The PDK used here is ASAP7 with modified .lib files: the timing, capacitance and power values were changed, while the .lef, .gds and wire RC files are unchanged. All results below are for the modified .lib, and differ from what the original PDK gives.

**config.mk**
```make
export PLATFORM = asap7
export DESIGN_NAME = proc_control_unit
export DESIGN_NICKNAME = d
export VERILOG_FILES = /design/src/rtl/proc_control_unit.sv
export SDC_FILE = /design/constraint.sdc
export NUM_CORES = 1
export LEC_CHECK = 0
export ABC_AREA = 1
export BUFFER_PORTS_ARGS = -buffer_cell BUFx2_ASAP7_75t_R
export CAP_MARGIN = 15
export CORE_MARGIN = 1.2
export CORE_UTILIZATION = 44
export CORNER = TC
export CTS_CLUSTER_DIAMETER = 15
export DETAILED_ROUTE_END_ITERATION = 8
export PLACE_DENSITY = 0.78
export SYNTH_ARGS = -nofsm -noshare
export SYNTH_HDL_FRONTEND = slang
export SYNTH_SLANG_ARGS = --single-unit
export TC_NLDM_LIB_FILES = /design/modified/asap7sc7p5t_AO_RVT_TT_nldm_211120.lib /design/modified/asap7sc7p5t_INVBUF_RVT_TT_nldm_220122.lib /design/modified/asap7sc7p5t_OA_RVT_TT_nldm_211120.lib /design/modified/asap7sc7p5t_SIMPLE_RVT_TT_nldm_211120.lib /design/modified/asap7sc7p5t_SEQ_RVT_TT_nldm_220123.lib
```
**constraint.sdc**
```tcl
# times in ps, capacitances in fF
create_clock -name clk -period 350 [get_ports clk]
set_input_delay 35 -clock clk [delete_from_list [all_inputs] [get_ports clk]]
set_output_delay 35 -clock clk [all_outputs]
set_load 2 [all_outputs]
```
**src/rtl/proc_control_unit.sv**
```systemverilog
//------------------------------------------------------------------------------
// proc_control_unit : T0-T3 instruction sequencer for the 16-bit datapath
// Rev 1.0
//------------------------------------------------------------------------------
`default_nettype none

module proc_control_unit (
   input  logic       clk,
   input  logic       reset,
   input  logic       run,
   input  logic [8:0] instr,
   output logic [7:0] r_in,
   output logic [7:0] r_out,
   output logic       a_in,
   output logic       g_in,
   output logic       g_out,
   output logic       din_out,
   output logic       add_sub,
   output logic       done,
   output logic       busy,
   output logic       illegal,
   output logic [8:0] ir_q
);

   localparam logic [1:0] c_IDLE = 2'd0;
   localparam logic [1:0] c_T1   = 2'd1;
   localparam logic [1:0] c_T2   = 2'd2;
   localparam logic [1:0] c_T3   = 2'd3;

   localparam logic [2:0] c_OP_MV  = 3'b000;
   localparam logic [2:0] c_OP_MVI = 3'b001;
   localparam logic [2:0] c_OP_ADD = 3'b010;
   localparam logic [2:0] c_OP_SUB = 3'b011;

   logic [1:0] r_state;
   logic [1:0] w_next_state;
   logic [2:0] w_op;
   logic [2:0] w_rx;
   logic [2:0] w_ry;
   logic [7:0] w_rx_dec;
   logic [7:0] w_ry_dec;

   assign w_op     = ir_q[8:6];
   assign w_rx     = ir_q[5:3];
   assign w_ry     = ir_q[2:0];
   assign w_rx_dec = 8'd1 << w_rx;
   assign w_ry_dec = 8'd1 << w_ry;

   // IR only loads in IDLE, so instr changes while busy are invisible.
   always_ff @(posedge clk or posedge reset) begin
      if (reset) begin
         r_state <= c_IDLE;
         ir_q    <= 9'd0;
      end else begin
         r_state <= w_next_state;
         if (r_state == c_IDLE && run) begin
            ir_q <= instr;
         end
      end
   end

   always_comb begin
      w_next_state = c_IDLE;
      case (r_state)
         c_IDLE:  w_next_state = run ? c_T1 : c_IDLE;
         c_T1:    w_next_state = (w_op == c_OP_ADD || w_op == c_OP_SUB) ? c_T2 : c_IDLE;
         c_T2:    w_next_state = c_T3;
         c_T3:    w_next_state = c_IDLE;
         default: w_next_state = c_IDLE;
      endcase
   end

   always_comb begin
      r_in    = 8'd0;
      r_out   = 8'd0;
      a_in    = 1'b0;
      g_in    = 1'b0;
      g_out   = 1'b0;
      din_out = 1'b0;
      add_sub = 1'b0;
      done    = 1'b0;
      illegal = 1'b0;
      busy    = (r_state != c_IDLE);
      case (r_state)
         c_T1: begin
            case (w_op)
               c_OP_MV: begin
                  r_out = w_ry_dec;
                  r_in  = w_rx_dec;
                  done  = 1'b1;
               end
               c_OP_MVI: begin
                  din_out = 1'b1;
                  r_in    = w_rx_dec;
                  done    = 1'b1;
               end
               c_OP_ADD, c_OP_SUB: begin
                  r_out = w_rx_dec;
                  a_in  = 1'b1;
               end
               default: begin
                  done    = 1'b1;
                  illegal = 1'b1;
               end
            endcase
         end
         // T2/T3 are reachable only from add or sub.
         c_T2: begin
            r_out   = w_ry_dec;
            g_in    = 1'b1;
            add_sub = (w_op == c_OP_SUB);
         end
         c_T3: begin
            g_out = 1'b1;
            r_in  = w_rx_dec;
            done  = 1'b1;
         end
         default: ;
      endcase
   end

endmodule

`default_nettype wire

```
**asap7_excerpts/config.mk**
```make
# Some lines of asap7/config.mk
# A value set with ?= is a default, which the design's own settings replace.
export DONT_USE_CELLS          = *x1p*_ASAP7* *xp*_ASAP7*
export DONT_USE_CELLS          += SDF* ICG*
export IO_PLACER_H             ?= M4
export IO_PLACER_V             ?= M5
export PLACE_DENSITY ?= 0.60
export MIN_ROUTING_LAYER       ?= M2
export MIN_CLK_ROUTING_LAYER   ?= M4
export MAX_ROUTING_LAYER       ?= M7
```
**asap7_excerpts/tech.lef**
```lef
# Some lines of asap7/lef/asap7_tech_1x_201209.lef
LAYER M2
  TYPE ROUTING ;
  DIRECTION HORIZONTAL ;
  WIDTH 0.018 ;
  PITCH 0.045 0.036 ;
END M2
LAYER M3
  TYPE ROUTING ;
  DIRECTION VERTICAL ;
  PITCH 0.036 ;
  WIDTH 0.018 ;
END M3
LAYER M4
  TYPE ROUTING ;
  DIRECTION HORIZONTAL ;
  PITCH 0.048 ;
  WIDTH 0.024 ;
END M4
LAYER M5
  TYPE ROUTING ;
  DIRECTION VERTICAL ;
  PITCH 0.048 ;
  WIDTH 0.024 ;
END M5
LAYER M6
  TYPE ROUTING ;
  DIRECTION HORIZONTAL ;
  PITCH 0.064 ;
  WIDTH 0.032 ;
END M6
LAYER M7
  TYPE ROUTING ;
  DIRECTION VERTICAL ;
  PITCH 0.064 ;
  WIDTH 0.032 ;
  TYPE ROUTING ;
  DIRECTION VERTICAL ;
END M7
# Some lines of asap7/lef/asap7sc7p5t_28_R_1x_220121a.lef
SITE asap7sc7p5t
  CLASS CORE ;
  SIZE 0.054 BY 0.270 ;
END asap7sc7p5t
```
**asap7_excerpts/setRC.tcl**
```tcl
# Some lines of asap7/setRC.tcl
# kohm/um and fF/um, for estimates until the routed wires are extracted.
set_layer_rc -layer M2 -resistance 4.62311E-02 -capacitance 1.84542E-01
set_layer_rc -layer M3 -resistance 3.63251E-02 -capacitance 1.53955E-01
set_layer_rc -layer M4 -resistance 2.03083E-02 -capacitance 1.89434E-01
set_layer_rc -layer M5 -resistance 1.93005E-02 -capacitance 1.71593E-01
set_layer_rc -layer M6 -resistance 1.18619E-02 -capacitance 1.76146E-01
set_layer_rc -layer M7 -resistance 1.25311E-02 -capacitance 1.47030E-01
set_wire_rc -signal -resistance 3.23151E-02 -capacitance 1.73323E-01
set_wire_rc -clock -resistance 5.13971E-02 -capacitance 1.44549E-01
```
**asap7_excerpts/modified/cells.lib**
```liberty
/* modified .lib: these are not the original PDK's values */
/* Excerpt of the modified library that the flow read. Cells: for some kinds of gate, the type with
   the most total area after synthesis (run 1). It also covers part of the worst setup path after
   layout (run 1). Some of that path's arcs have their delay table, with only the index points near
   the path's slews and loads. Further tables are examples, with their first few index points only.
   Units and nominal conditions, the same in each file, are given once. Everything else is left out.
   */
/* /design/modified/asap7sc7p5t_AO_RVT_TT_nldm_211120.lib (modified) */
library (asap7sc7p5t_AO_RVT_TT_nldm_211120) {
  delay_model : table_lookup;
  capacitive_load_unit (1,ff);
  leakage_power_unit : "1pW";
  time_unit : "1ps";
  voltage_unit : "1V";
  input_threshold_pct_fall : 50;
  input_threshold_pct_rise : 50;
  nom_voltage : 0.7;
  output_threshold_pct_fall : 50;
  output_threshold_pct_rise : 50;
  slew_lower_threshold_pct_fall : 10;
  slew_lower_threshold_pct_rise : 10;
  slew_upper_threshold_pct_fall : 90;
  slew_upper_threshold_pct_rise : 90;
  lu_table_template (delay_template_7x7_x1) {
    variable_1 : input_net_transition;
    variable_2 : total_output_net_capacitance;
  }
  cell (AOI21x1_ASAP7_75t_R) {
    area : 0.11664;
    leakage_power () {
      value : 143.464;
    }
    pin (Y) {
      direction : output;
      function : "(!A1 * !B) + (!A2 * !B)";
      max_capacitance : 23.04;
      timing () {
        related_pin : "A2";
        timing_sense : negative_unate;
        timing_type : combinational;
        cell_fall (delay_template_7x7_x1) {
          index_1 ("20, 40");
          index_2 ("0.72, 1.44, 2.88");
          values ( \
            "17.6535, 21.5119, 28.4983", \
            "22.3481, 27.0148, 35.1506" \
          );
        }
      }
    }
    pin (A1) {
      direction : input;
      capacitance : 0.990143;
      rise_capacitance : 0.977959;
      fall_capacitance : 0.990143;
    }
    pin (A2) {
      direction : input;
      capacitance : 0.857327;
      rise_capacitance : 0.857327;
      fall_capacitance : 0.856594;
    }
    pin (B) {
      direction : input;
      capacitance : 1.00959;
      rise_capacitance : 1.00959;
      fall_capacitance : 1.00784;
    }
  }
}
/* /design/modified/asap7sc7p5t_INVBUF_RVT_TT_nldm_220122.lib (modified) */
library (asap7sc7p5t_INVBUF_RVT_TT_nldm_211120) {
  lu_table_template (delay_template_7x7_x1) {
    variable_1 : input_net_transition;
    variable_2 : total_output_net_capacitance;
  }
  cell (BUFx3_ASAP7_75t_R) {
    area : 0.08748;
    pin (Y) {
      direction : output;
      function : "A";
      max_capacitance : 92.16;
      timing () {
        related_pin : "A";
        timing_sense : positive_unate;
        timing_type : combinational;
        cell_fall (delay_template_7x7_x1) {
          index_1 ("10, 20, 40, 80, 160, 320");
          index_2 ("1.44, 2.88, 5.76");
          values ( \
            "26.766, 30.0269, 35.5125", \
            "32.1529, 35.3851, 40.8403", \
            "41.2138, 44.6141, 50.2501", \
            "53.7309, 57.3891, 63.3539", \
            "70.8439, 75.006, 81.4655", \
            "94.017, 98.8251, 106.121" \
          );
        }
      }
    }
    pin (A) {
      direction : input;
      capacitance : 0.818467;
      rise_capacitance : 0.818467;
      fall_capacitance : 0.818436;
    }
  }
  cell (BUFx6f_ASAP7_75t_R) {
    area : 0.1458;
    leakage_power () {
      value : 306.954;
    }
    pin (Y) {
      direction : output;
      function : "A";
      max_capacitance : 184.32;
    }
    pin (A) {
      direction : input;
      capacitance : 1.56373;
      rise_capacitance : 1.5622;
      fall_capacitance : 1.56373;
    }
  }
  cell (INVx1_ASAP7_75t_R) {
    area : 0.04374;
    leakage_power () {
      value : 80.3193;
    }
    pin (Y) {
      direction : output;
      function : "!A";
      max_capacitance : 46.08;
    }
    pin (A) {
      direction : input;
      capacitance : 0.762511;
      rise_capacitance : 0.762511;
      fall_capacitance : 0.762166;
    }
  }
  cell (INVx2_ASAP7_75t_R) {
    area : 0.05832;
    pin (Y) {
      direction : output;
      function : "!A";
      max_capacitance : 92.16;
      timing () {
        related_pin : "A";
        timing_sense : negative_unate;
        timing_type : combinational;
        cell_rise (delay_template_7x7_x1) {
          index_1 ("10, 20, 40, 80");
          index_2 ("5.76, 11.52");
          values ( \
            "19.3125, 32.3439", \
            "23.6898, 36.6087", \
            "31.7048, 45.1442", \
            "43.4343, 61.4107" \
          );
        }
      }
    }
    pin (A) {
      direction : input;
      capacitance : 1.46716;
      rise_capacitance : 1.46716;
      fall_capacitance : 1.46568;
    }
  }
}
/* /design/modified/asap7sc7p5t_OA_RVT_TT_nldm_211120.lib (modified) */
library (asap7sc7p5t_OA_RVT_TT_nldm_211120) {
  lu_table_template (delay_template_7x7_x1) {
    variable_1 : input_net_transition;
    variable_2 : total_output_net_capacitance;
  }
  power_lut_template (power_template_7x7_x1) {
    variable_1 : input_transition_time;
    variable_2 : total_output_net_capacitance;
  }
  cell (OAI22x1_ASAP7_75t_R) {
    area : 0.1458;
    leakage_power () {
      value : 160.109;
    }
    pin (Y) {
      direction : output;
      function : "(!A1 * !A2) + (!B1 * !B2)";
      max_capacitance : 46.08;
      timing () {
        related_pin : "A1";
        timing_sense : negative_unate;
        timing_type : combinational;
        cell_rise (delay_template_7x7_x1) {
          index_1 ("5, 10");
          index_2 ("0.72, 1.44");
          values ( \
            "12.9051, 16.5995", \
            "14.462, 18.1674" \
          );
        }
      }
      internal_power () {
        related_pin : "B2";
        when : "(!A1 * A2 * !B1)";
        rise_power (power_template_7x7_x1) {
          index_1 ("5, 10");
          index_2 ("0.72, 1.44");
          values ( \
            "0.264187, 0.264764", \
            "0.260005, 0.260106" \
          );
        }
      }
    }
    pin (A1) {
      direction : input;
      capacitance : 1.12378;
      rise_capacitance : 1.10693;
      fall_capacitance : 1.12378;
    }
    pin (A2) {
      direction : input;
      capacitance : 1.26861;
      rise_capacitance : 1.26861;
      fall_capacitance : 1.2666;
    }
    pin (B1) {
      direction : input;
      capacitance : 1.02769;
      rise_capacitance : 1.02592;
      fall_capacitance : 1.02769;
    }
    pin (B2) {
      direction : input;
      capacitance : 1.17788;
      rise_capacitance : 1.17788;
      fall_capacitance : 1.16162;
    }
  }
}
/* /design/modified/asap7sc7p5t_SIMPLE_RVT_TT_nldm_211120.lib (modified) */
library (asap7sc7p5t_SIMPLE_RVT_TT_nldm_211120) {
  lu_table_template (delay_template_7x7_x1) {
    variable_1 : input_net_transition;
    variable_2 : total_output_net_capacitance;
  }
  power_lut_template (power_template_7x7_x1) {
    variable_1 : input_transition_time;
    variable_2 : total_output_net_capacitance;
  }
  cell (AND4x1_ASAP7_75t_R) {
    area : 0.10206;
    leakage_power () {
      value : 112.396;
    }
    pin (Y) {
      direction : output;
      function : "(A * B * C * D)";
      max_capacitance : 46.08;
      timing () {
        related_pin : "A";
        timing_sense : positive_unate;
        timing_type : combinational;
        cell_rise (delay_template_7x7_x1) {
          index_1 ("5, 10, 20");
          index_2 ("0.72, 1.44");
          values ( \
            "40.4168, 46.7473", \
            "42.1491, 48.5337", \
            "46.1593, 52.4831" \
          );
        }
      }
    }
    pin (A) {
      direction : input;
      capacitance : 0.648136;
      rise_capacitance : 0.646875;
      fall_capacitance : 0.648136;
    }
    pin (B) {
      direction : input;
      capacitance : 0.602248;
      rise_capacitance : 0.602248;
      fall_capacitance : 0.589874;
    }
    pin (C) {
      direction : input;
      capacitance : 0.598741;
      rise_capacitance : 0.598741;
      fall_capacitance : 0.584338;
    }
    pin (D) {
      direction : input;
      capacitance : 0.618879;
      rise_capacitance : 0.618879;
      fall_capacitance : 0.604734;
    }
  }
  cell (NAND2x1_ASAP7_75t_R) {
    area : 0.08748;
    leakage_power () {
      value : 90.3231;
    }
    pin (Y) {
      direction : output;
      function : "(!A) + (!B)";
      max_capacitance : 46.08;
    }
    pin (A) {
      direction : input;
      capacitance : 1.26743;
      rise_capacitance : 1.26743;
      fall_capacitance : 1.22108;
    }
    pin (B) {
      direction : input;
      capacitance : 1.26762;
      rise_capacitance : 1.26572;
      fall_capacitance : 1.26762;
    }
  }
  cell (NAND2x2_ASAP7_75t_R) {
    area : 0.1458;
    pin (Y) {
      direction : output;
      function : "(!A) + (!B)";
      max_capacitance : 92.16;
      timing () {
        related_pin : "B";
        timing_sense : negative_unate;
        timing_type : combinational;
        cell_rise (delay_template_7x7_x1) {
          index_1 ("20, 40");
          index_2 ("1.44, 2.88");
          values ( \
            "17.3515, 21.8259", \
            "23.201, 29.2139" \
          );
        }
      }
    }
    pin (A) {
      direction : input;
      capacitance : 2.46022;
      rise_capacitance : 2.46022;
      fall_capacitance : 2.36485;
    }
    pin (B) {
      direction : input;
      capacitance : 2.61059;
      rise_capacitance : 2.60882;
      fall_capacitance : 2.61059;
    }
  }
  cell (NOR2x1_ASAP7_75t_R) {
    area : 0.08748;
    leakage_power () {
      value : 102.578;
    }
    pin (Y) {
      direction : output;
      function : "(!A * !B)";
      max_capacitance : 46.08;
    }
    pin (A) {
      direction : input;
      capacitance : 1.0314;
      rise_capacitance : 0.992655;
      fall_capacitance : 1.0314;
    }
    pin (B) {
      direction : input;
      capacitance : 1.0477;
      rise_capacitance : 1.0477;
      fall_capacitance : 1.04515;
    }
  }
  cell (NOR2x2_ASAP7_75t_R) {
    area : 0.1458;
    pin (Y) {
      direction : output;
      function : "(!A * !B)";
      max_capacitance : 92.16;
      timing () {
        related_pin : "A";
        timing_sense : negative_unate;
        timing_type : combinational;
        cell_fall (delay_template_7x7_x1) {
          index_1 ("20, 40, 80, 160");
          index_2 ("1.44, 2.88, 5.76");
          values ( \
            "23.7764, 28.7455, 37.2144", \
            "31.5928, 38.343, 48.9892", \
            "42.497, 51.2104, 66.0376", \
            "57.5491, 69.5235, 89.4899" \
          );
        }
      }
    }
    pin (A) {
      direction : input;
      capacitance : 1.98871;
      rise_capacitance : 1.91852;
      fall_capacitance : 1.98871;
    }
    pin (B) {
      direction : input;
      capacitance : 2.11235;
      rise_capacitance : 2.11235;
      fall_capacitance : 2.10483;
    }
  }
  cell (OR3x1_ASAP7_75t_R) {
    area : 0.08748;
    leakage_power () {
      value : 121.507;
    }
    pin (Y) {
      direction : output;
      function : "(A) + (B) + (C)";
      max_capacitance : 46.08;
      timing () {
        related_pin : "A";
        timing_sense : positive_unate;
        timing_type : combinational;
        cell_rise (delay_template_7x7_x1) {
          index_1 ("5, 10");
          index_2 ("0.72, 1.44");
          values ( \
            "14.6352, 18.0015", \
            "16.4784, 19.8384" \
          );
        }
      }
      internal_power () {
        related_pin : "C";
        rise_power (power_template_7x7_x1) {
          index_1 ("5, 10, 20");
          index_2 ("0.72, 1.44, 2.88");
          values ( \
            "0.11785, 0.122781, 0.127035", \
            "0.113505, 0.118344, 0.12337", \
            "0.108982, 0.112766, 0.116901" \
          );
        }
      }
    }
    pin (A) {
      direction : input;
      capacitance : 0.721641;
      rise_capacitance : 0.721641;
      fall_capacitance : 0.719083;
    }
    pin (B) {
      direction : input;
      capacitance : 0.674736;
      rise_capacitance : 0.660926;
      fall_capacitance : 0.674736;
    }
    pin (C) {
      direction : input;
      capacitance : 0.675085;
      rise_capacitance : 0.659987;
      fall_capacitance : 0.675085;
    }
  }
  cell (TIEHIx1_ASAP7_75t_R) {
    area : 0.04374;
    leakage_power () {
      value : 1.18372;
    }
    pin (H) {
      direction : output;
      function : "1";
    }
  }
}
/* /design/modified/asap7sc7p5t_SEQ_RVT_TT_nldm_220123.lib (modified) */
library (asap7sc7p5t_SEQ_RVT_TT_nldm_220123) {
  lu_table_template (delay_template_7x7) {
    variable_1 : input_net_transition;
    variable_2 : total_output_net_capacitance;
  }
  power_lut_template (passive_power_template_7x1) {
    variable_1 : input_transition_time;
  }
  cell (DFFASRHQNx1_ASAP7_75t_R) {
    area : 0.37908;
    leakage_power () {
      value : 334.724;
    }
    pin (QN) {
      direction : output;
      function : "IQN";
      max_capacitance : 46.08;
      timing () {
        related_pin : "CLK";
        timing_sense : non_unate;
        timing_type : rising_edge;
        cell_fall (delay_template_7x7) {
          index_1 ("20, 40, 80");
          index_2 ("1.44, 2.88, 5.76");
          values ( \
            "108.101, 123.644, 146.611", \
            "117.788, 133.335, 156.31", \
            "131.841, 147.393, 170.374" \
          );
        }
      }
    }
    pin (CLK) {
      direction : input;
      capacitance : 0.59714;
      rise_capacitance : 0.59714;
      fall_capacitance : 0.594814;
      internal_power () {
        when : "(!D * !RESETN * !SETN * !QN)";
        rise_power (passive_power_template_7x1) {
          index_1 ("5, 10, 20");
          values ( \
            "0.19225, 0.190158, 0.186644" \
          );
        }
      }
    }
    pin (D) {
      direction : input;
      capacitance : 0.724566;
      rise_capacitance : 0.724566;
      fall_capacitance : 0.720794;
    }
    pin (RESETN) {
      direction : input;
      capacitance : 0.954329;
      rise_capacitance : 0.954329;
      fall_capacitance : 0.951148;
    }
    pin (SETN) {
      direction : input;
      capacitance : 1.39249;
      rise_capacitance : 1.38964;
      fall_capacitance : 1.39249;
    }
    ff (IQN,IQNN) {
      clear : "!SETN";
      clocked_on : "CLK";
      next_state : "!D";
      preset : "!RESETN";
    }
  }
}
```
The following results are with the modified .lib, not the original.
Use of the excerpt's cells after synthesis (run 1)
cells by type
  cell type        number  area of all instances (µm²)
  DFFASRHQNx1      11      4.170
  OR3x1            27      2.362
  OAI22x1          8       1.166
  NOR2x1           11      0.962
  INVx1            16      0.700
  NAND2x1          5       0.437
  NAND2x2          2       0.292
  NOR2x2           2       0.292
  INVx2            4       0.233
  BUFx6f           1       0.146
  AOI21x1          1       0.117
  AND4x1           1       0.102
  TIEHIx1          1       0.044
  other types (9)  21      2.187
  total            111     13.209

Worst setup path after layout (run 1), arc by arc
With extracted wires. A load is pins plus wire; the timer also models wire resistance, so a delay can differ from the table's value at that load.

launch
  kind = register to output
  clock arrival at the launching flip-flop = 63.6 ps

arcs
  cell type    arc      edge in and out  wire delay to the input (ps)  input transition (ps)  fanout  load (fF)  cell delay (ps)  arrival at the output (ps)
  DFFASRHQNx1  CLK->QN  rise->fall       0.0                           33.5                   3       4.59       143.4            207.1
  BUFx3        A->Y     fall->fall       0.5                           88.5                   2       4.47       62.3             269.9
  NAND2x2      B->Y     fall->rise       0.5                           26.3                   2       2.24       21.9             292.3
  AOI21x1      A2->Y    rise->fall       0.3                           23.4                   1       1.80       24.2             316.8
  INVx2        A->Y     fall->rise       0.2                           30.7                   8       9.49       36.3             353.2
  NOR2x2       A->Y     rise->fall       0.6                           54.6                   1       1.44       35.5             389.3
  BUFx3        A->Y     fall->fall       0.2                           34.3                   1       2.26       40.5             430.0

end of the path
  arrival = 430.3 ps
  data required time = 315.0 ps
  path slack = -115.3 ps

The following results are with the modified .lib, not the original.
==> impl_metrics.py, run 1 <==
metrics = {
    "min_path": {
        "hold_end": "ir_q[7]",
        "min_from": "instr[7]",
        "hp-class": "in2reg",
        "min_path_cells": 3,
    },
    "placement": {
        "place_congestion": 0.489,
        "dpl_worst_slack_ps": -59.1,
        "io_buffer_count": 44,
        "dpl.hpwl_um": 270,
        "place_area_um2": 19.2,
        "dpl.cell_count": 218,
    },
    "floorplan": {
        "dieArea_um2": 62.1,
        "fp.dieW_um": 7.88,
        "ios": 45,
        "die_h_um": 7.88,
        "start_util": 0.477,
        "num_rows": 19,
        "core_area_um2": 27.7,
    },
    "clock_network": {
        "cts_tree": "built",
        "clockBufferDepth": 2,
        "clk_latency_ps": 63,
        "clock-sinks": 11,
        "ctsHtreeMaxLevel": 1,
        "cts_buffers": 3,
        "cts.clk_slew.worst_paths_ps": 33,
        "cts_root_buffer": "BUFx2",
    },
    "worst_setup_path": {
        "arrival_ps": 430,
        "cp.required_ps": 315,
        "path_cells": "BUFx3 -> NAND2x2 -> AOI21x1 -> INVx2 -> NOR2x2 -> BUFx3",
        "slowest_delay_ps": 143,
        "reg2reg_to": "ir_q[4]",
        "startpoint": "ir_q[7]",
        "critPathLaunchType": "flop",
        "crit_path_frequent_cell": "BUFx3",
        "path_class": "reg2out",
        "rrSetupSlack_ps": -48,
        "reg2reg_depth": 6,
        "rr_startpoint": "r_state[0]",
        "cp_max_fo": 8,
        "endpoint_kind": "primary output",
        "slowest_stage": "DFFASRHQNx1",
    },
    "routing": {
        "avgViaCountPerCell": 5.74,
        "wire_per_inst_um": 1.58,
        "final_antenna_net_count": 0,
        "drt_iter0_drc": 17,
        "drt-total-wl_um": 380,
        "drc": 0,
        "dr.pass1.iters": 2,
        "num_vias": 1383,
    },
    "sta": {
        "hold_viol_final": 0,
        "final_max_slew_viol_count": 0,
        "maxSlewHeadroom": 0.622,
        "layout_setup_ws_ps": -115,
        "fin_skew_ps": 4.70,
        "rsz0062_at_grt": "yes",
        "tightest_slew_ps": 121,
        "timing.final.crit_share": 1.33,
        "fmax_mhz": 2150,
        "setup_viol": 34,
        "fin_crit_ps": 465,
        "holdWs_ps": 10.7,
    },
    "status": {
        "violations": "negative setup slack",
        "status": "finished, violations left",
    },
    "power": {
        "p_per_area_nw_per_um2": 18200,
        "ir_worst_vdd_uv": 8460,
        "power.leakage_uw": 0.0203,
    },
    "synthesis": {
        "ys_ff_latch": 11,
        "synth_common_cells": "27 x OR3x1, 16 x INVx1, 11 x DFFASRHQNx1, 11 x NOR2x1, 9 x OA21x2",
        "yosys_warnings": 1,
        "synthTopCellsByArea": "DFFASRHQNx1 32%, OR3x1 18%, OAI22x1 8.8%",
        "synth-seq-area-share": 0.316,
        "synthFlopType": "DFFASRHQNx1",
        "netlist_instances": 111,
        "synth_top_area_cell": "DFFASRHQNx1",
        "ys_types": 22,
        "async_reset_ff_frac": 1.00,
        "yosysTopAreaCellShare": 0.316,
        "syn_avg_cell_area_um2": 0.119,
        "synth_most_common_cell": "OR3x1",
        "syn-cell-area_um2": 13.2,
    },
    "layout": {
        "fillCellCount": 128,
        "drive_above_1_share": 0.567,
        "utilization": 0.814,
        "final_area_um2": 22.6,
        "area_delta_synth_final_pct": 70.8,
        "fin_cells": 241,
        "num-nets-final": 216,
        "antenna_cells": 0,
    },
    "run": {
        "maxCapViolCount": 0,
    },
    "grt": {
        "grt.overflow.total": 0,
        "track_usage": 0.0721,
        "grt_pass1_wl_um": 564,
        "grt_pass1_vias": 1245,
        "grt_max_degree": 12,
    },
}
==> worst max path at each step <==
stage                to  slack (ps)
4_1_cts         r_in[3]        -100
5_1_grt         r_in[0]        -127
2_1_floorplan  r_out[2]         -24
3_5_place_dp   r_out[6]         -59
3_3_place_gp   r_out[2]         -46
6_report        r_in[1]        -115
==> layer usage <==
metal	GRT usage	part of all wire	wire length, um	vias up
M7	0	0	0	-
M3	0.158	0.52	199	109
M1	-	-	-	542
M5	0.0275	0.047	18	0
M2	0.138	0.30	114	708
M6	0	0	0	0
M4	0.0275	0.12	46	24
==> layout by cell type, fill, tap and decap left out, drive strengths merged <==
cell type	count
OAI22	8
NOR2	13
OR3	27
AOI21	1
INV	22
DFFASRHQN	11
AO21	1
AND3	1
NAND2	8
OR2	3
NAND3	2
AND4	1
TIEHI	11
BUF	83
OAI21	2
OA21	9
==> flip-flops by register name, summed over array words and instances, names as in the netlist <==
| name | cells |
|---|---|
| r_state | 2 |
| ir_q | 9 |
==> critical path: cells and delay by family (launching register included) <==
kind / cells / cell delay [ps]
and+or+nand+nor: 2 / 57
AOI/OAI and AO/OA: 1 / 24
DFF: 1 / 143
buffers and inverters: 3 / 139
==> power breakdown <==
part	leakage, uW	internal (uW)	switching [uW]
combinational	0.0177	136	184
clock	0.000205	9.74	13.8
sequential	0.00235	45.6	21.2
==> cells by family (layout without fill, tap and decap cells) <==
kind of cell,count (synthesis),count (layout),share of synthesized area
simple gates,54,55,0.387
compound gates,21,21,0.191
buf+inv,24,105,0.103
other cells,1,11,0.00331
flops,11,11,0.316
==> through the flow <==
stage | power [uW] | TNS, ps
after floorplan | 239 | -48.8
after detailed placement | 314 | -632
after CTS | 370 | -2218
after global placement | 310 | -439
after global routing | 425 | -3072
final | 410 | -2747
==> cell type report <==
cell class | count | area [um^2] | area share
clock buffers | 4 | 0.292 | 0.0129
repair buffers | 79 | 7.25 | 0.321
well taps | 38 | 1.11 | 0.0491
inverters | 22 | 1.18 | 0.0524
tie cells | 11 | 0.481 | 0.0213
flip-flops and latches | 11 | 4.17 | 0.185
multi-input cells | 76 | 8.08 | 0.358
==> what timing repair did <==
action / 4_1_cts / 5_1_grt
pin swaps: 8 / 4
setup endpoints to repair: 35 / 36
hold endpoints to repair: 11 / 0
setup buffers: 6 / 10
resized for setup: 36 / 10
hold buffers: 2 / 0
cloned: 1 / 0
Power figures use the tool's default switching activity.
==> inputs of run 2 (changes only) <==
--- a/config.mk
+++ b/config.mk
@@ -8,12 +8,14 @@
 export ABC_AREA = 1
 export BUFFER_PORTS_ARGS = -buffer_cell BUFx2_ASAP7_75t_R
 export CAP_MARGIN = 15
+export CORE_ASPECT_RATIO = 0.6
 export CORE_MARGIN = 1.2
 export CORE_UTILIZATION = 44
 export CORNER = TC
 export CTS_CLUSTER_DIAMETER = 15
 export DETAILED_ROUTE_END_ITERATION = 8
 export PLACE_DENSITY = 0.78
+export RECOVER_POWER = 25
 export SYNTH_ARGS = -nofsm -noshare
 export SYNTH_HDL_FRONTEND = slang
 export SYNTH_SLANG_ARGS = --single-unit
The following results are with the modified .lib, not the original.
==> run 2 against run 1 <==
  * The flow still finishes with violations (negative setup slack)
  * Worst setup slack worse by 5.2 ps
  * Via count is 0.87% higher
  * First-iteration DRC count is 65% lower
  * Clock skew is 0.21 ps lower
  * Register-to-register slack better by 30 ps
==> impl_metrics.py, run 2 (same netlist as run 1, synthesis figures left out) <==
metrics = {
    "status": {
        "status": "finished, violations left",
        "violations": "negative setup slack",
    },
    "grt": {
        "grt_pass1_vias": 1289,
        "grt_util_m3": 0.144,
        "track_usage": 0.0748,
        "grt_pass1_wl_um": 599,
        "use_m2": 0.167,
        "grt.overflow.total": 0,
        "grt-busiest-layer": "M2",
        "use_m4": 0.0341,
        "grt_max_degree": 12,
    },
    "layout": {
        "drive_above_1_share": 0.545,
        "largest_register_ffs": 9,
        "utilization": 0.769,
        "final_cell_mix": "38 x BUFx3, 29 x BUFx2, 27 x OR3x1",
        "antenna_cells": 0,
        "final_area_um2": 21.9,
        "regMostFlops": "ir_q",
        "layout_commonest_cell": "BUFx3",
        "num-nets-final": 213,
        "area_delta_synth_final_pct": 65.6,
        "reg_top3": "ir_q (9), r_state (2)",
    },
    "sta": {
        "setup_viol": 30,
        "fmax_mhz": 2130,
        "fin_crit_ps": 470,
        "fin_skew_ps": 4.49,
        "final_max_slew_viol_count": 0,
        "rsz0062_at_grt": "yes",
        "layout_setup_ws_ps": -120,
        "maxSlewHeadroom": 0.599,
        "holdWs_ps": 8.81,
        "tightest_slew_ps": 128,
        "hold_viol_final": 0,
        "timing.final.crit_share": 1.34,
    },
    "clock_network": {
        "clock-sinks": 11,
        "clockBufferDepth": 2,
        "ctsHtreeMaxLevel": 1,
        "cts_tree": "built",
        "cts.clk_slew.worst_paths_ps": 35,
        "cts_root_buffer": "BUFx2",
        "cts_buffers": 3,
        "clk_latency_ps": 65,
    },
    "floorplan": {
        "dieArea_um2": 62.9,
        "ios": 45,
        "fp.dieW_um": 9.47,
        "start_util": 0.465,
        "die_h_um": 6.64,
        "core_area_um2": 28.4,
        "num_rows": 15,
    },
    "routing": {
        "dr.pass1.iters": 2,
        "avgViaCountPerCell": 6.07,
        "route.m3.wl_um": 172,
        "wire_per_inst_um": 1.69,
        "num_vias": 1395,
        "m2_length_um": 142,
        "drt-total-wl_um": 389,
        "final_antenna_net_count": 0,
        "routed-wl-m4_um": 59,
        "drt_iter0_drc": 6,
        "drc": 0,
    },
    "worst_setup_path": {
        "slowest_delay_ps": 148,
        "worstSetupPathDepth": 7,
        "slowest_stage": "DFFASRHQNx1",
        "path_class": "reg2out",
        "cp_max_fo": 5,
        "cp.required_ps": 315,
        "arrival_ps": 435,
        "crit_path_frequent_cell": "BUFx3",
        "cpLargestDelayFamily": "flip-flops",
        "endpoint_kind": "primary output",
        "critPathBufInv": 4,
        "reg2reg_depth": 6,
        "critPathLaunchType": "flop",
        "path_cells": "NOR2x2 -> BUFx3 -> INVx2 -> OAI22x1 -> INVx1 -> OAI21x1 -> BUFx3",
    },
    "power": {
        "p_per_area_nw_per_um2": 18500,
        "power.leakage_uw": 0.0195,
        "total_power_uw": 404,
        "ir_worst_vdd_uv": 4060,
    },
    "placement": {
        "io_buffer_count": 44,
        "dpl.hpwl_um": 307,
        "place_congestion": 0.566,
        "place_area_um2": 19.2,
    },
    "min_path": {
        "hp-class": "in2reg",
        "min_path_cells": 3,
    },
    "run": {
        "maxCapViolCount": 0,
    },
}
[run 2: per-stage QoR]
stage / cells / worst slack (ps) / TNS (ps)
global route: 230 / -131 / -2841
floorplan: 121 / -24.4 / -48.8
CTS: 226 / -111 / -2358
detailed placement: 212 / -43.1 / -590
finish: 230 / -120 / -2460
global placement: 212 / -36.1 / -478
[run 2: repair_timing]
item	in CTS	in global routing
pin swaps	17	4
setup buffers	7	4
resized for setup	34	10
endpoints found under the setup margin	35	36
hold endpoints to repair	11	0
hold buffers	2	0
gates cloned	2	0
[run 2: worst paths after layout]
path / end / slack, ps / startpoint
setup / recovery: r_out[5] / -120 / ir_q[7]
hold / removal: ir_q[3] / 9 / instr[3]
setup reg to reg: ir_q[7] / -19 / r_state[0]
hold reg to reg: ir_q[4] / 144 / ir_q[4]
max in group asynchronous: ir_q[7] / 284 / reset
min in group asynchronous: ir_q[3] / 25 / reset
[run 2: area by class of cell]
type	count	area, um^2
tap	30	0.875
timing repair buffer	76	7.04
clock buffer	4	0.292
multi-input combinational	76	7.84
inverter	22	1.17
fill	152	6.56
sequential	11	4.17
tie	11	0.481
[run 2: power breakdown]
part	total, uW	switching (uW)	internal [uW]
Combinational	315	181	134
Sequential	63.8	18.2	45.6
Clock	24.4	14.7	9.74
[run 2: tightest hold or removal path: stages]
cell and delay, ps:
BUFx2 22, OR3x1 30, OA21x2 21
[run 2: per-layer routing]
metal,part of all wire,vias to the layer above
M2,0.37,710
M5,0.039,0
M6,0,0
M3,0.44,122
M1,-,536
M7,0,-
M4,0.15,27
==> inputs of run 3 (changes only) <==
--- a/config.mk
+++ b/config.mk
@@ -12,11 +12,11 @@
 export CORE_MARGIN = 1.2
 export CORE_UTILIZATION = 44
 export CORNER = TC
-export CTS_CLUSTER_DIAMETER = 15
 export DETAILED_ROUTE_END_ITERATION = 8
-export PLACE_DENSITY = 0.78
+export PLACE_DENSITY = 0.79
 export RECOVER_POWER = 25
 export SYNTH_ARGS = -nofsm -noshare
 export SYNTH_HDL_FRONTEND = slang
 export SYNTH_SLANG_ARGS = --single-unit
 export TC_NLDM_LIB_FILES = /design/modified/asap7sc7p5t_AO_RVT_TT_nldm_211120.lib /design/modified/asap7sc7p5t_INVBUF_RVT_TT_nldm_220122.lib /design/modified/asap7sc7p5t_OA_RVT_TT_nldm_211120.lib /design/modified/asap7sc7p5t_SIMPLE_RVT_TT_nldm_211120.lib /design/modified/asap7sc7p5t_SEQ_RVT_TT_nldm_220123.lib
+export TNS_END_PERCENT = 20
The following results are with the modified .lib, not the original.
==> run 3 against run 2 <==
  * The run still ends with negative setup slack unresolved
  * Power fell by 10%
  * Worst setup slack improved by 3.0 ps
  * Wire length down 8.5%
  * Sequential share of layout area rose by 1.4 points
  * First-iteration DRC count rose to 2.5 times the previous value
  * Via count is 8.4% lower
  * Cell area shrank 6.9%
  * Flip-flop and latch count unchanged
  * Highest routed layer unchanged
==> impl_metrics.py, run 3 (same netlist as run 1, synthesis figures left out) <==
metrics = {
    "placement": {
        "dpl_worst_slack_ps": -39.6,
        "place_area_um2": 19.0,
        "place_congestion": 0.574,
        "io_buffer_count": 44,
        "dpl.hpwl_um": 296,
        "dpl.cell_count": 209,
    },
    "grt": {
        "track_usage": 0.0722,
        "grt.overflow.total": 0,
        "grt_pass1_wl_um": 577,
        "grt_max_degree": 12,
        "grt_pass1_vias": 1201,
    },
    "floorplan": {
        "fp.dieW_um": 9.47,
        "ios": 45,
        "core_area_um2": 28.4,
        "start_util": 0.465,
        "die_h_um": 6.64,
        "dieArea_um2": 62.9,
        "num_rows": 15,
    },
    "status": {
        "status": "finished, violations left",
        "violations": "negative setup slack",
    },
    "sta": {
        "final_max_slew_viol_count": 0,
        "setup_viol": 34,
        "fin_skew_ps": 4.72,
        "fmax_mhz": 2140,
        "timing.final.crit_share": 1.34,
        "tightest_slew_ps": 130,
        "rsz0062_at_grt": "yes",
        "hold_viol_final": 0,
        "fin_crit_ps": 467,
        "layout_setup_ws_ps": -117,
        "maxSlewHeadroom": 0.593,
    },
    "worst_setup_path": {
        "cp.required_ps": 315,
        "endpoint_kind": "primary output",
        "path_class": "reg2out",
        "cp_max_fo": 5,
        "slowest_stage": "DFFASRHQNx1",
        "arrival_ps": 432,
        "path_cells": "NOR2x2 -> NAND2x2 -> OAI22x1 -> OR2x2 -> BUFx6f",
        "critPathLaunchType": "flop",
        "slowest_delay_ps": 147,
    },
    "clock_network": {
        "ctsHtreeMaxLevel": 1,
        "cts_tree": "built",
        "cts_buffers": 3,
        "clk_latency_ps": 65,
        "clockBufferDepth": 2,
        "cts.clk_slew.worst_paths_ps": 35,
        "cts_root_buffer": "BUFx2",
        "clock-sinks": 11,
    },
    "routing": {
        "dr.pass1.iters": 4,
        "drc": 0,
        "wire_per_inst_um": 1.63,
        "final_antenna_net_count": 0,
        "drt_iter0_drc": 15,
        "drt-total-wl_um": 356,
        "num_vias": 1278,
        "avgViaCountPerCell": 5.86,
    },
    "layout": {
        "area_delta_synth_final_pct": 54.2,
        "antenna_cells": 0,
        "final_cell_mix": "33 x BUFx3, 28 x BUFx2, 27 x OR3x1",
        "largest_register_ffs": 9,
        "num-nets-final": 201,
        "final_area_um2": 20.4,
        "layout_commonest_cell": "BUFx3",
        "fin_cells": 218,
        "regMostFlops": "ir_q",
        "drive_above_1_share": 0.500,
        "reg_top3": "ir_q (9), r_state (2)",
    },
    "power": {
        "p_per_area_nw_per_um2": 17700,
        "power.leakage_uw": 0.0178,
        "ir_worst_vdd_uv": 3380,
    },
    "run": {
        "maxCapViolCount": 0,
    },
    "min_path": {
        "hp-class": "in2reg",
    },
}
[run 3: final timing paths]
| kind | depth (start not counted) | slack [ps] | endpoint | startpoint |
|---|---|---|---|---|
| hold / removal | 3 | 8 | ir_q[1] | instr[1] |
| setup reg to reg | 4 | -11 | ir_q[0] | r_state[0] |
| setup / recovery | 5 | -117 | r_out[6] | ir_q[7] |
| min in group asynchronous | 4 | 26 | ir_q[1] | reset |
| hold reg to reg | 2 | 142 | ir_q[4] | ir_q[4] |
| max in group asynchronous | 4 | 283 | ir_q[4] | reset |
[run 3: timing repair]
action | in CTS | in global routing
gates cloned | 1 | 0
pin swaps | 15 | 7
hold buffers | 2 | 0
hold endpoints to repair | 11 | 0
resized for setup | 23 | 10
setup endpoints to repair | 35 | 35
setup buffers | 2 | 0
[run 3: metal layers]
layer / vias to the layer above / wire length (um) / track usage
M7: - / 0 / 0
M3: 99 / 153 / 0.132
M5: 0 / 13 / 0.0214
M6: 0 / 0 / 0
M2: 649 / 138 / 0.164
M4: 18 / 50 / 0.0360
M1: 512 / - / -
[run 3: power by group]
group / internal, uW / switching (uW)
Combinational: 108 / 162
Sequential: 45.6 / 21.5
Clock: 9.74 / 14.5
Total: 163 / 198
[run 3: area by class of cell]
cell class / count / area [um^2]
repair buffers: 64 / 5.66
fillers: 153 / 8.06
tie cells: 11 / 0.481
multi-input cells: 76 / 7.73
flip-flops and latches: 11 / 4.17
well taps: 30 / 0.875
clock buffers: 4 / 0.292
inverters: 22 / 1.17
[run 3: per-stage QoR]
| stage | setup TNS (ps) | utilization | total power [uW] | hold slack (ps) |
|---|---|---|---|---|
| final | -2349 | 0.716 | 361 | 8.46 |
| after global routing | -2792 | 0.716 | 377 | 5.68 |
| after CTS | -2384 | 0.709 | 356 | 7.79 |
| after detailed placement | -618 | 0.668 | 320 | 54.2 |
| after global placement | -439 | 0.668 | 315 | 53.6 |
| after floorplan | -48.8 | - | 239 | 24.9 |
[run 3: worst max-delay path, delay by kind of cell (launching register included)]
kind / cells / cell delay, ps
flip-flops: 1 / 147
buffers and inverters: 1 / 27
AND/OR/NAND/NOR: 3 / 165
AO/OA/AOI/OAI: 1 / 27
